==> src/rtl/seq_arith_pkg.sv <==
// -----------------------------------------------------------------------------
// seq_arith_pkg
// Shared definitions for the digit-serial arithmetic blocks.
//   MODE_ADD / MODE_SUB   : operation mode encoding (latched on digit 0).
//   SEQ_ARITH_PARAMS_OK   : parameter-legality macro (word/digit widths).
//   seq_arith_params_ok() : constant-function form of the same check, usable
//                           in generate conditions.
// -----------------------------------------------------------------------------
`ifndef SEQ_ARITH_PKG_MACROS
`define SEQ_ARITH_PKG_MACROS
// Legal when the digit is at least one bit wide, the word is at least two
// bits wide and the word splits into a whole number of digits.
`define SEQ_ARITH_PARAMS_OK(nb, db) (((db) >= 1) && ((nb) >= 2) && (((nb) % (db)) == 0))
`endif

package seq_arith_pkg;

    localparam logic MODE_ADD = 1'b0;
    localparam logic MODE_SUB = 1'b1;

    function automatic bit seq_arith_params_ok(input int nbits, input int dbits);
        return `SEQ_ARITH_PARAMS_OK(nbits, dbits);
    endfunction

endpackage

==> src/rtl/seq_arith_digit_add.sv <==
// -----------------------------------------------------------------------------
// seq_arith_digit_add
// Purely combinational p_dbits-wide digit adder: {cout, sum} = a + b + cin.
//   a, b  : digit operands (b already inverted by the caller for subtract)
//   cin   : carry in
//   sum   : p_dbits-wide sum digit
//   cout  : carry out of the digit MSB
//   cmsb  : carry into the digit MSB; XOR with cout gives signed overflow
//           when this digit holds the word's sign bit
// -----------------------------------------------------------------------------
module seq_arith_digit_add #(
    parameter int p_dbits = 1
) (
    input  logic [p_dbits-1:0] a,
    input  logic [p_dbits-1:0] b,
    input  logic               cin,
    output logic [p_dbits-1:0] sum,
    output logic               cout,
    output logic               cmsb
);

    logic [p_dbits:0] full_sum;

    assign full_sum = {1'b0, a} + {1'b0, b} + {{p_dbits{1'b0}}, cin};
    assign sum      = full_sum[p_dbits-1:0];
    assign cout     = full_sum[p_dbits];

    generate
        if (p_dbits == 1) begin : g_single_bit
            // A one-bit digit has no lower bits: the carry into its MSB is cin.
            assign cmsb = cin;
        end else begin : g_multi_bit
            // Add only the bits below the MSB; the top bit of this narrower
            // sum is exactly the carry entering the MSB position.
            logic [p_dbits-1:0] low_sum;
            assign low_sum = {1'b0, a[p_dbits-2:0]} + {1'b0, b[p_dbits-2:0]}
                           + {{(p_dbits-1){1'b0}}, cin};
            assign cmsb    = low_sum[p_dbits-1];
        end
    endgenerate

endmodule

==> src/rtl/seq_arith_serial_addsub.sv <==
// -----------------------------------------------------------------------------
// seq_arith_serial_addsub
// Digit-serial adder/subtractor. Operands arrive one p_dbits-wide digit per
// cycle, LSB digit first; the result digit stream leaves one cycle later.
//   clk      : clock, rising edge
//   reset    : asynchronous active-high reset, abandons any partial word
//   in_val   : in0/in1/sub valid this cycle (no backpressure)
//   in0, in1 : operand A / operand B digits
//   sub      : 0 = A+B, 1 = A-B; only looked at on digit 0 of a word
//   out_val  : out holds a valid result digit
//   out      : result digit
//   done     : out is the last (MSB) digit of the word
//   cout     : word carry-out (for subtract, 1 = no borrow); 0 unless done
//   ovf      : two's-complement overflow of the word; 0 unless done
// -----------------------------------------------------------------------------
module seq_arith_serial_addsub
    import seq_arith_pkg::*;
#(
    parameter int p_nbits = 8,
    parameter int p_dbits = 1
) (
    input  logic               clk,
    input  logic               reset,
    input  logic               in_val,
    input  logic [p_dbits-1:0] in0,
    input  logic [p_dbits-1:0] in1,
    input  logic               sub,
    output logic               out_val,
    output logic [p_dbits-1:0] out,
    output logic               done,
    output logic               cout,
    output logic               ovf
);

    localparam int NDIGITS = p_nbits / p_dbits;
    localparam int CW      = (NDIGITS > 1) ? $clog2(NDIGITS) : 1;
    localparam logic [CW-1:0] LAST_CNT = CW'(NDIGITS - 1);

    generate
        if (!seq_arith_params_ok(p_nbits, p_dbits)) begin : g_bad_params
            $error("seq_arith_serial_addsub: illegal p_nbits/p_dbits combination");
        end
    endgenerate

    // State
    logic [CW-1:0]      cnt_q,     cnt_d;
    logic               carry_q,   carry_d;
    logic               mode_q,    mode_d;
    logic               out_val_q, out_val_d;
    logic [p_dbits-1:0] out_q,     out_d;
    logic               done_q,    done_d;
    logic               cout_q,    cout_d;
    logic               ovf_q,     ovf_d;

    // Datapath
    logic               first_digit;
    logic               last_digit;
    logic               mode_eff;
    logic               cin_eff;
    logic [p_dbits-1:0] b_eff;
    logic [p_dbits-1:0] dig_sum;
    logic               dig_cout;
    logic               dig_cmsb;

    assign first_digit = (cnt_q == '0);
    assign last_digit  = (cnt_q == LAST_CNT);

    // Digit 0 takes its mode straight from the sub pin so the word needs no
    // setup cycle; later digits use the mode latched on digit 0.
    assign mode_eff = first_digit ? sub : mode_q;
    assign b_eff    = (mode_eff == MODE_SUB) ? ~in1 : in1;
    // Subtract is A + ~B + 1: the +1 enters as carry-in of digit 0.
    assign cin_eff  = first_digit ? sub : carry_q;

    seq_arith_digit_add #(
        .p_dbits (p_dbits)
    ) u_digit_add (
        .a    (in0),
        .b    (b_eff),
        .cin  (cin_eff),
        .sum  (dig_sum),
        .cout (dig_cout),
        .cmsb (dig_cmsb)
    );

    always_comb begin
        cnt_d     = cnt_q;
        carry_d   = carry_q;
        mode_d    = mode_q;
        out_val_d = 1'b0;
        out_d     = '0;
        done_d    = 1'b0;
        cout_d    = 1'b0;
        ovf_d     = 1'b0;

        if (in_val) begin
            mode_d    = mode_eff;
            out_val_d = 1'b1;
            out_d     = dig_sum;
            if (last_digit) begin
                // Clearing carry here keeps back-to-back words independent.
                cnt_d   = '0;
                carry_d = 1'b0;
                done_d  = 1'b1;
                cout_d  = dig_cout;
                ovf_d   = dig_cmsb ^ dig_cout;
            end else begin
                cnt_d   = cnt_q + CW'(1);
                carry_d = dig_cout;
            end
        end
    end

    always_ff @(posedge clk or posedge reset) begin
        if (reset) begin
            cnt_q     <= '0;
            carry_q   <= 1'b0;
            mode_q    <= MODE_ADD;
            out_val_q <= 1'b0;
            out_q     <= '0;
            done_q    <= 1'b0;
            cout_q    <= 1'b0;
            ovf_q     <= 1'b0;
        end else begin
            cnt_q     <= cnt_d;
            carry_q   <= carry_d;
            mode_q    <= mode_d;
            out_val_q <= out_val_d;
            out_q     <= out_d;
            done_q    <= done_d;
            cout_q    <= cout_d;
            ovf_q     <= ovf_d;
        end
    end

    assign out_val = out_val_q;
    assign out     = out_q;
    assign done    = done_q;
    assign cout    = cout_q;
    assign ovf     = ovf_q;

endmodule

==> config.mk <==
export PLATFORM = ihp-sg13g2
export DESIGN_NAME = seq_arith_serial_addsub
export DESIGN_NICKNAME = d
export VERILOG_FILES = /design/src/rtl/seq_arith_pkg.sv /design/src/rtl/seq_arith_digit_add.sv /design/src/rtl/seq_arith_serial_addsub.sv
export SDC_FILE = /design/constraint.sdc
export NUM_CORES = 1
export LEC_CHECK = 0
export BUFFER_PORTS_ARGS = -buffer_cell sg13g2_buf_1
export CAP_MARGIN = 40
export CORE_AREA = 24 24 87 90
export CTS_BUF_LIST = sg13g2_buf_2 sg13g2_buf_4 sg13g2_buf_8
export DETAILED_ROUTE_END_ITERATION = 12
export DIE_AREA = 0 0 111 114
export PLACE_DENSITY = 0.49
export SLEW_MARGIN = 20
export SYNTH_ARGS = -nofsm -noshare
export SYNTH_HDL_FRONTEND = slang
export SYNTH_SLANG_ARGS = --single-unit
==> constraint.sdc <==
create_clock -name clk -period 1.3 [get_ports clk]
set_input_delay 0.39 -clock clk [delete_from_list [all_inputs] [get_ports clk]]
set_output_delay 0.39 -clock clk [all_outputs]
set_load 0.02 [all_outputs]
==> metrics.md, run 1 <==
| Metric | Value |
|---|---|
| Outcome | finished clean |
| GR Layer Usage Metal3 | roughly 3.4% |
| Slew headroom | 92.3% |
| Synth cell count leaders | dfrbpq_1, a21oi_1, inv_1, xnor2_1, mux2_1 |
| CTS tree | built |
| Post-synth cell types | 17 |
| Die X | 111 um |
| All-Layer GR Usage | 1.76% |
| DIE HEIGHT | 114 um |
| DP Wirelength | 1130 um |
| Cts repair resizes | 0 |
| Max-Cap Viols | 0 |
| Synth Flop Type | dfrbpq_1 |
| Post-synth top area share | 52.9% |
| Final hold vios | 0 |
| Metal2 Usage GRT | approximately 3.7% |
| Area leader, netlist | dfrbpq_1 |
| Cells after Synth | 50 |
| Max-fanout violation count | 0 |
| Slew Limit Fails | 0 |
| Syn. warnings | 1 |
| Clock root buffer | buf_2 |
| Share of layout cells above drive strength 1 | under 10% |
| WL/cell | 21.6 um |
| TAP cells | 0 |
| Die area | 0.0127 mm^2 |
| CP Capture Type | flop |
| Period minus WS final | 1000 ps |
| Area Overhead vs Synth | 11.6% |
| Drt pass-1 iters | 2 |
| Most common cell in the netlist | dfrbpq_1 |
| Grt ovf | 0 |
| Largest net degree at the start of global routing | 9 |
| Top post-synthesis cells by area | dfrbpq_1, mux2_1, xnor2_1 |
| Most Crowded Layer GR | Metal2 |
| Antenna violations before repair | 0 |
| Setup WS post-layout | 299 ps |
| Clk sink count | 10 |
| Clock Pin Slew Worst Setup and Hold Paths | 50 ps |
| RSZ-0062 raised after global routing | false |
| FMAX | around 1.0 GHz |
| Setup TNS | 0 ps |
| IO Pins | 11 |
| Worst slew pin tran | 194 ps |
| Vias in the first global route | 404 |
| Core footprint | 0.00380 mm^2 |
| Final Cycle Share | just under 80% |
| Fill cells | 267 |
| Static leakage | 176 nW |
| Number of diodes | 0 |
| CTS Buf Count | 3 |
| Routed vias/inst | between 5 and 6 |
| Final Setup Violations | 0 |
| Post-Synthesis Net Count | 56 |
| WL final | ~1400 um |
| Total power | 1.01 mW |
| PD cells | 980 mW/mm^2 |
| CTS H-Tree Depth | 1 |
| Worst Skew | 1.96 ps |
| Vias after detailed routing | 365 |
| Nets | 73 |
| Starting Density | 24.3% |
| Placer Congestion | 0.508 |
| Dpl cells | a little over 60 |
| # rows | 16 |
| Input/output buffers | 10 |
| First-pass GRT wire length | 2300 um |
| Hold Path Class | reg -> reg |
| Max VDD drop | between 8000 and 9000 uV |
| DRC viols | 0 |
| Critical Path Fanout Max | 5 |
| CP Data Arrival Time | 1040 ps |
| Worst Setup Slack post-DPL | roughly 250 ps |
| Critical path class | reg -> reg |
| Worst-Skew Late Latency | 150 ps |
| Worst Path Required | around 1300 ps |
| Worst-case clock buffer depth | 2 |
| Startpoint Class | flop |
| Sequential fraction of the synthesis area | 52.9% |
| Syn Area/Cell | 18.5 um^2 |
| Non-Filler Instances | 65 |
| Post-CTS setup buffer count | 0 |
| Register bit total from synthesis | 10 |
| Post-DRT Antenna Nets | 0 |
| Hold Buf Count CTS | 0 |
| GRT Metal4 Usage | 0% |
| Post-Syn Area | roughly 930 um^2 |
| DRT iter0 DRCs | 22 |
layout by cell type, fill, tap and decap left out, types with 3 or more instances in the layout:
master,netlist,routed
buf_2,0,3
xnor2_1,5,5
xor2_1,3,3
buf_1,0,13
nand2b_1,3,3
a21oi_1,5,5
inv_1,5,5
dfrbpq_1,10,10
o21ai_1,3,3
mux2_1,4,4
flip-flops by register name (all words and copies together), names as in the netlist:
name and count:
cnt_q 3, done 1, carry_q 1, mode_q 1, cout 1, ovf 1
out_val 1, out 1
cells by family (layout without fill, tap and decap cells):
logic type | after synthesis | in the layout | share of synthesized area, %
muxes | 4 | 4 | 7.84
DFF | 10 | 10 | 52.9
AOI/OAI and AO/OA | 8 | 8 | 7.84
buffers and inverters | 6 | 21 | 4.51
xor gates and xnor gates | 8 | 8 | 12.5
and+or+nand+nor | 14 | 14 | 14.3
path summary, 6_finish.rpt:
| check | start | endpoint | slack [ps] | cells past startpoint |
|---|---|---|---|---|
| setup / recovery | cnt_q[1] | ovf | 300 | 4 |
| hold / removal | cnt_q[2] | cnt_q[2] | 300 | 1 |
| setup reg to reg | cnt_q[1] | ovf | 300 | 4 |
| hold reg to reg | cnt_q[2] | cnt_q[2] | 300 | 1 |
| max in group asynchronous | reset | mode_q | 560 | 3 |
| min in group asynchronous | reset | cnt_q[2] | 590 | 2 |
metrics by stage:
step	utilization (%)	hold WS (ps)	instance area, um^2
2_1_floorplan	-	269	925
3_3_place_gp	26.4	286	1010
3_5_place_dp	26.4	297	1010
4_1_cts	27.1	307	1030
5_1_grt	27.1	319	1030
6_report	27.1	300	1030
cell type report:
type                    count  area (um^2)  share of cell area, %
clock buffers               3         27.2                   2.64
inverters                   5         27.2                   2.64
flip-flops and latches     10          490                   47.5
multi-input cells          34          394                   38.1
repair buffers             13         94.3                   9.14
routing by layer:
layer | wire length (um) | share of wire, % | vias up
Metal3 | 772 | 55 | 0
Metal4 | 0 | 0 | 0
Metal5 | 0 | 0 | -
Metal2 | 631 | 45 | 161
Metal1 | - | - | 204
worst max-delay path, stage by stage (launching register included):
cell      delay [ps]
dfrbpq_1         220
or3_1            220
mux2_1           160
xnor2_1          110
mux2_1           180
where the power goes:
group          switching (mW)  total, mW  internal (mW)
Sequential             0.0663      0.625          0.558
Clock                  0.0567      0.103         0.0458
Combinational           0.124      0.285          0.160
(Power assumes the default switching activity.)
==> inputs of run 2 (changes only) <==
Settings changed: PLACE_DENSITY 0.49 to 0.5.
Clock period 1.3 ns to 0.81 ns, I/O delays scaled along.
==> metrics.md, run 2 (synthesis gave the netlist of run 1 again) <==
| Metric | Value |
|---|---|
| Max reg flops | 3 (unchanged) |
| Max-Cap Viols | 0 (unchanged) |
| Clock Pin Slew Worst Setup and Hold Paths | 60 ps (about the same) |
| DP Wirelength | 1300 um (+15%) |
| Antenna violations before repair | 0 (unchanged) |
| Final hold vios | 0 (unchanged) |
| IO Pins | 11 (unchanged) |
| Outcome | finished with violations |
| Max VDD drop | 10,300 uV (+23%) |
| DR WL Metal3 | 752 um (-2.6%) |
| Critical path class | reg -> reg |
| Top reg by flops | cnt_q |
| Slew Limit Fails | 0 (unchanged) |
| Hold Path Class | in -> reg |
| DRC viols | 0 (unchanged) |
| Grt ovf | 0 (unchanged) |
| WL/cell | 19.4 um (-10%) |
| Routed wl Metal4 | 7 um (+7 um) |
| Area Overhead vs Synth | 27.1% |
| Setup WS post-layout | -84.8 ps (-384 ps) |
| Input/output buffers | 10 (unchanged) |
| Most frequent cells in the layout | buf_1, buf_2, dfrbpq_1, xnor2_1, a21oi_1 |
| WL final | 1590 um (+13%) |
| Fill cells | 269 (+0.75%) |
| Worst slew pin tran | 182 ps (-11.6 ps) |
| Commonest non-fill, non-tap cell in the layout | buf_1 |
| First-pass GRT wire length | 2810 um (+22%) |
| TAP cells | 0 (unchanged) |
| CP Data Arrival Time | 950 ps (-90 ps) |
| Static leakage | 166 nW (-5.9%) |
| All-Layer GR Usage | 2.05% (+0.29 points) |
| Routed vias/inst | 4.91 (-12%) |
| CP Capture Type | flop |
| Worst-case clock buffer depth | 2 (unchanged) |
| Vias after detailed routing | 403 (+10%) |
| Failing checks | setup timing |
| Crit path top cell by count | mux2_1 |
| Worst Skew | 6.29 ps (+4.33 ps) |
| Largest net degree at the start of global routing | 7 (-2) |
| Area occupied by multi-input gates | 394 um^2 (unchanged) |
| Core footprint | 0.00380 mm^2 (unchanged) |
| Placer Congestion | 0.496 (-2.2%) |
| Die area | 0.0127 mm^2 (unchanged) |
| Final Setup Violations | 4 (+4) |
| DIE HEIGHT | 114 um (unchanged) |
| Register area | 495 um^2 (+1.1%) |
| CP max-delay cell | dfrbpq_1 |
| CTS tree | built |
| Worst path cell trace | or3_1 -> buf_1 -> mux2_1 -> and3_1 -> mux2_1 |
| Period minus WS final | 895 ps (-106 ps) |
| Worst-Skew Late Latency | 160 ps (about the same) |
| Hold Buf Count CTS | 0 (unchanged) |
| Crit-path leading delay family | simple AND/OR/NAND/NOR gates |
| Critical Path Fanout Max | 3 (-2) |
| # rows | 16 (unchanged) |
| Metal2 Routed Length | 831 um (+32%) |
| Clk sink count | 10 (unchanged) |
| FMAX | 1.12 GHz (+12%) |
| CP max stage delay | 190 ps (-30 ps) |
| Non-Filler Instances | 82 (+26%) |
| Drt pass-1 iters | 2 (unchanged) |
| Clock root buffer | buf_2 |
| Worst Path Required | 860 ps (-480 ps) |
| Startpoint Class | flop |
| Final Cycle Share | 110% (+33 points) |
| Starting Density | 24.3% (unchanged) |
| DRT iter0 DRCs | 9 (-59%) |
| Slack of the worst reg-to-reg path | -80 ps (-380 ps) |
| Final cell utilization of the core | 30.9% (+3.8 points) |
| Post-route design area | 0.00118 mm^2 (+14%) |
| Share of layout cells above drive strength 1 | 17.1% (+12 points) |
| RSZ-0062 raised after global routing | true |
| Dpl cells | 75 (+21%) |
| Placed Instance Area | 0.00110 mm^2 (+9.9%) |
| Post-DRT Antenna Nets | 0 (unchanged) |
| CTS Buf Count | 3 (unchanged) |
| Buf/Inv on CP | 1 (+1) |
| Vias in the first global route | 474 (+17%) |
| PD cells | 1520 mW/mm^2 (+56%) |
| Slew headroom | 92.7% (+0.46 points) |
| Die X | 111 um (unchanged) |
| Nets | 89 (+22%) |
| Number of diodes | 0 (unchanged) |
| Max-fanout violation count | 0 (unchanged) |
| CTS H-Tree Depth | 1 (unchanged) |
## run 2: timing repair
action,4_1_cts,5_1_grt
setup endpoints to repair,6,6
endpoints found under the hold margin,0,0
cloned,0,0
pin swaps,2,1
setup buffers,3,0
gates resized for setup,0,6
## run 2: layout make-up
type,instances,share of cell area (%)
flip-flops and latches,10,42.1
repair buffers,29,18.8
clock buffers,4,3.09
inverters,5,2.47
multi-input cells,34,33.5
## run 2: worst paths after layout
path / endpoint / startpoint / cells after the start
setup / recovery: ovf / cnt_q[2] / 5
hold / removal: carry_q / in0 / 3
setup reg to reg: ovf / cnt_q[2] / 5
hold reg to reg: cnt_q[2] / cnt_q[2] / 2
max in group asynchronous: cnt_q[2] / reset / 3
min in group asynchronous: out / reset / 3
## run 2: stage by stage
stage / setup TNS, ps / setup WS (ps) / total power [mW] / hold WS (ps)
finish: -172 / -84.8 / 1.79 / 309
global route: -505 / -145 / 1.90 / 320
CTS: -294 / -90.9 / 1.78 / 313
detailed placement: -454 / -100 / 1.57 / 346
global placement: -369 / -96.7 / 1.56 / 344
floorplan: -164 / -130 / 1.39 / 266
## run 2: report_power, final
part	switching, mW	internal, mW
logic	0.275	0.343
registers	0.0661	0.908
clock network	0.103	0.0971
total	0.444	1.35
## run 2: worst register-to-register path, delay by kind of cell, from the launching register on
kind          cells  stage delay, ps
flops             1             190
simple gates      2             300
buf+inv           1              80
mux               2             220
## run 2: per-layer routing
layer	track usage (%)	vias to the layer above	share of wire (%)
Metal1	-	239	-
Metal2	4.74	162	52
Metal3	3.58	2	47
Metal4	0	0	0.44
Metal5	0	-	0
==> inputs of run 3 (changes only) <==
Settings changed: ABC_CLOCK_PERIOD_IN_PS set to 810, CORE_AREA 24 24 87 90 to 18 18 81 84, DIE_AREA 0 0 111 114 to 0 0 99 102.
==> metrics.md, run 3 (synthesis gave the netlist of run 1 again) <==
| Metric | Value |
|---|---|
| Final Cycle Share | 110% (about the same) |
| WL/cell | 19.5 um (+0.57%) |
| Period minus WS final | 895 ps (-0.266 ps) |
| CTS H-Tree Depth | 1 (unchanged) |
| RSZ-0062 raised after global routing | true |
| Startpoint Class | flop |
| Vias after detailed routing | 398 (-1.2%) |
| Placer Congestion | 0.489 (-1.5%) |
| # rows | 17 (+1) |
| Area Overhead vs Synth | 28.8% |
| FMAX | 1.12 GHz (about the same) |
| Max-fanout violation count | 0 (unchanged) |
| Routed vias/inst | 4.85 (-1.2%) |
| Worst Setup Slack post-DPL | -119 ps (-18.4 ps) |
| Worst-case clock buffer depth | 2 (unchanged) |
| Commonest non-fill, non-tap cell in the layout | buf_1 |
| Grt ovf | 0 (unchanged) |
| Worst slew pin tran | 160 ps (-22.1 ps) |
| Most frequent cells in the layout | buf_1, dfrbpq_1, buf_2, xnor2_1, inv_1 |
| Total power | 1.81 mW (+1.1%) |
| Largest net degree at the start of global routing | 7 (unchanged) |
| TAP cells | 0 (unchanged) |
| Crit-path leading delay family | multiplexers |
| Final hold vios | 0 (unchanged) |
| Dpl cells | 75 (unchanged) |
| Post-DRT Antenna Nets | 0 (unchanged) |
| Share of layout cells above drive strength 1 | 14.6% (-2.4 points) |
| Internal power | 1.36 mW (+0.72%) |
| DIE HEIGHT | 102 um (-11%) |
| CP Capture Type | flop |
| Drt pass-1 iters | 4 (+2) |
| WL final | 1600 um (+0.57%) |
| Worst path cell trace | or3_1 -> mux2_1 -> xnor2_1 -> mux2_1 |
| Sequential share of power | 54.3% (about the same) |
| Failing checks | setup timing |
| CTS Buf Count | 3 (unchanged) |
| Setup WS post-layout | -84.6 ps (+0.266 ps) |
| Worst-Skew Late Latency | 170 ps (about the same) |
| CP Data Arrival Time | 960 ps (about the same) |
| Die area | 0.0101 mm^2 (-20%) |
| Max reg flops | 3 (unchanged) |
| Buf/Inv on CP | 0 (-1) |
| Hold Path Class | in -> reg |
| Critical Path Fanout Max | 3 (unchanged) |
| Static leakage | 177 nW (+6.7%) |
| Core footprint | 0.00401 mm^2 (+5.4%) |
| Critical path class | reg -> reg |
| Net Switching | 454 uW (+2.2%) |
| Nets | 89 (unchanged) |
| Top reg by flops | cnt_q |
| DP Wirelength | 1230 um (-5.8%) |
| Clk network pwr share | 11.3% (about the same) |
| Vias in the first global route | 418 (-12%) |
| Max VDD drop | 7350 uV (-28%) |
| Final Hold Slack | 299 ps (-9.44 ps) |
| Clk sink count | 10 (unchanged) |
| Crit path top cell by count | mux2_1 |
| Final Setup Violations | 5 (+1) |
| Slew Limit Fails | 0 (unchanged) |
| Slack of the worst reg-to-reg path | -80 ps (about the same) |
| Switching Share | 25.1% (+0.28 points) |
| Die X | 99 um (-11%) |
| CTS tree | built |
| Clock root buffer | buf_2 |
| DRC viols | 0 (unchanged) |
| Outcome | finished with violations |
| Number of diodes | 0 (unchanged) |
| Antenna violations before repair | 0 (unchanged) |
| Reg2reg start | cnt_q[1] |
| CP max stage delay | 190 ps (about the same) |
| PD cells | 1520 mW/mm^2 (-0.29%) |
| Worst Skew | 9.73 ps (+3.44 ps) |
| Final cell utilization of the core | 29.7% (-1.2 points) |
| DRT iter0 DRCs | 6 (-3) |
| Logic pwr share | 34.4% (about the same) |
| Min-delay src | in0 |
| IO Pins | 11 (unchanged) |
| Critical Path Start | cnt_q[1] |
| Max-Cap Viols | 0 (unchanged) |
| Input/output buffers | 10 (unchanged) |
| All-Layer GR Usage | 2.43% (+0.38 points) |
| Starting Density | 23.1% (-1.3 points) |
| First-pass GRT wire length | 2510 um (-11%) |
| Non-Filler Instances | 82 (unchanged) |
| Clock Pin Slew Worst Setup and Hold Paths | 70 ps (about the same) |
| Worst Path Required | 870 ps (about the same) |
| CP max-delay cell | dfrbpq_2 |
| Slew headroom | 93.6% (+0.88 points) |
## run 3: final timing paths
kind | end | depth (start not counted)
max | ovf | 4
min | carry_q | 3
max reg2reg | ovf | 4
min reg2reg | cnt_q[0] | 2
max in group asynchronous | carry_q | 3
min in group asynchronous | mode_q | 3
## run 3: timing repair
| action | 4_1_cts | 5_1_grt |
|---|---|---|
| resized for setup | 2 | 7 |
| hold buffers | 0 | 0 |
| setup buffers | 1 | 3 |
| setup endpoints to repair | 5 | 6 |
| pin swaps | 0 | 4 |
## run 3: layer usage
metal | vias up | wire length, um | GRT usage, %
Metal2 | 156 | 824 | 6.02
Metal5 | - | 0 | 0
Metal3 | 4 | 752 | 3.90
Metal4 | 0 | 23 | 0
Metal1 | 238 | - | -
## run 3: layout make-up
type | count | area [um^2]
clock buffers | 4 | 36.3
fillers | 292 | 2820
inverters | 5 | 27.2
multi-input cells | 34 | 403
flip-flops and latches | 10 | 494
repair buffers | 29 | 232
## run 3: power by group through the flow
| stage | sequential (mW) | combinational [mW] | clock [mW] |
|---|---|---|---|
| floorplan | 1.02 | 0.374 | 0 |
| global placement | 0.988 | 0.550 | 0 |
| detailed placement | 0.995 | 0.554 | 0 |
| CTS | 0.980 | 0.603 | 0.215 |
| global route | 0.999 | 0.687 | 0.235 |
| finish | 0.983 | 0.624 | 0.205 |
## run 3: through the flow
step	setup TNS [ps]	cell area [um^2]
after floorplan	-164	929
after global placement	-264	1100
after detailed placement	-368	1100
after CTS	-413	1160
after global routing	-598	1190
final	-268	1190
## run 3: worst min-delay path, stage by stage
cell and delay, ps:
buf_1 90, o21ai_1 50, a21oi_1 50
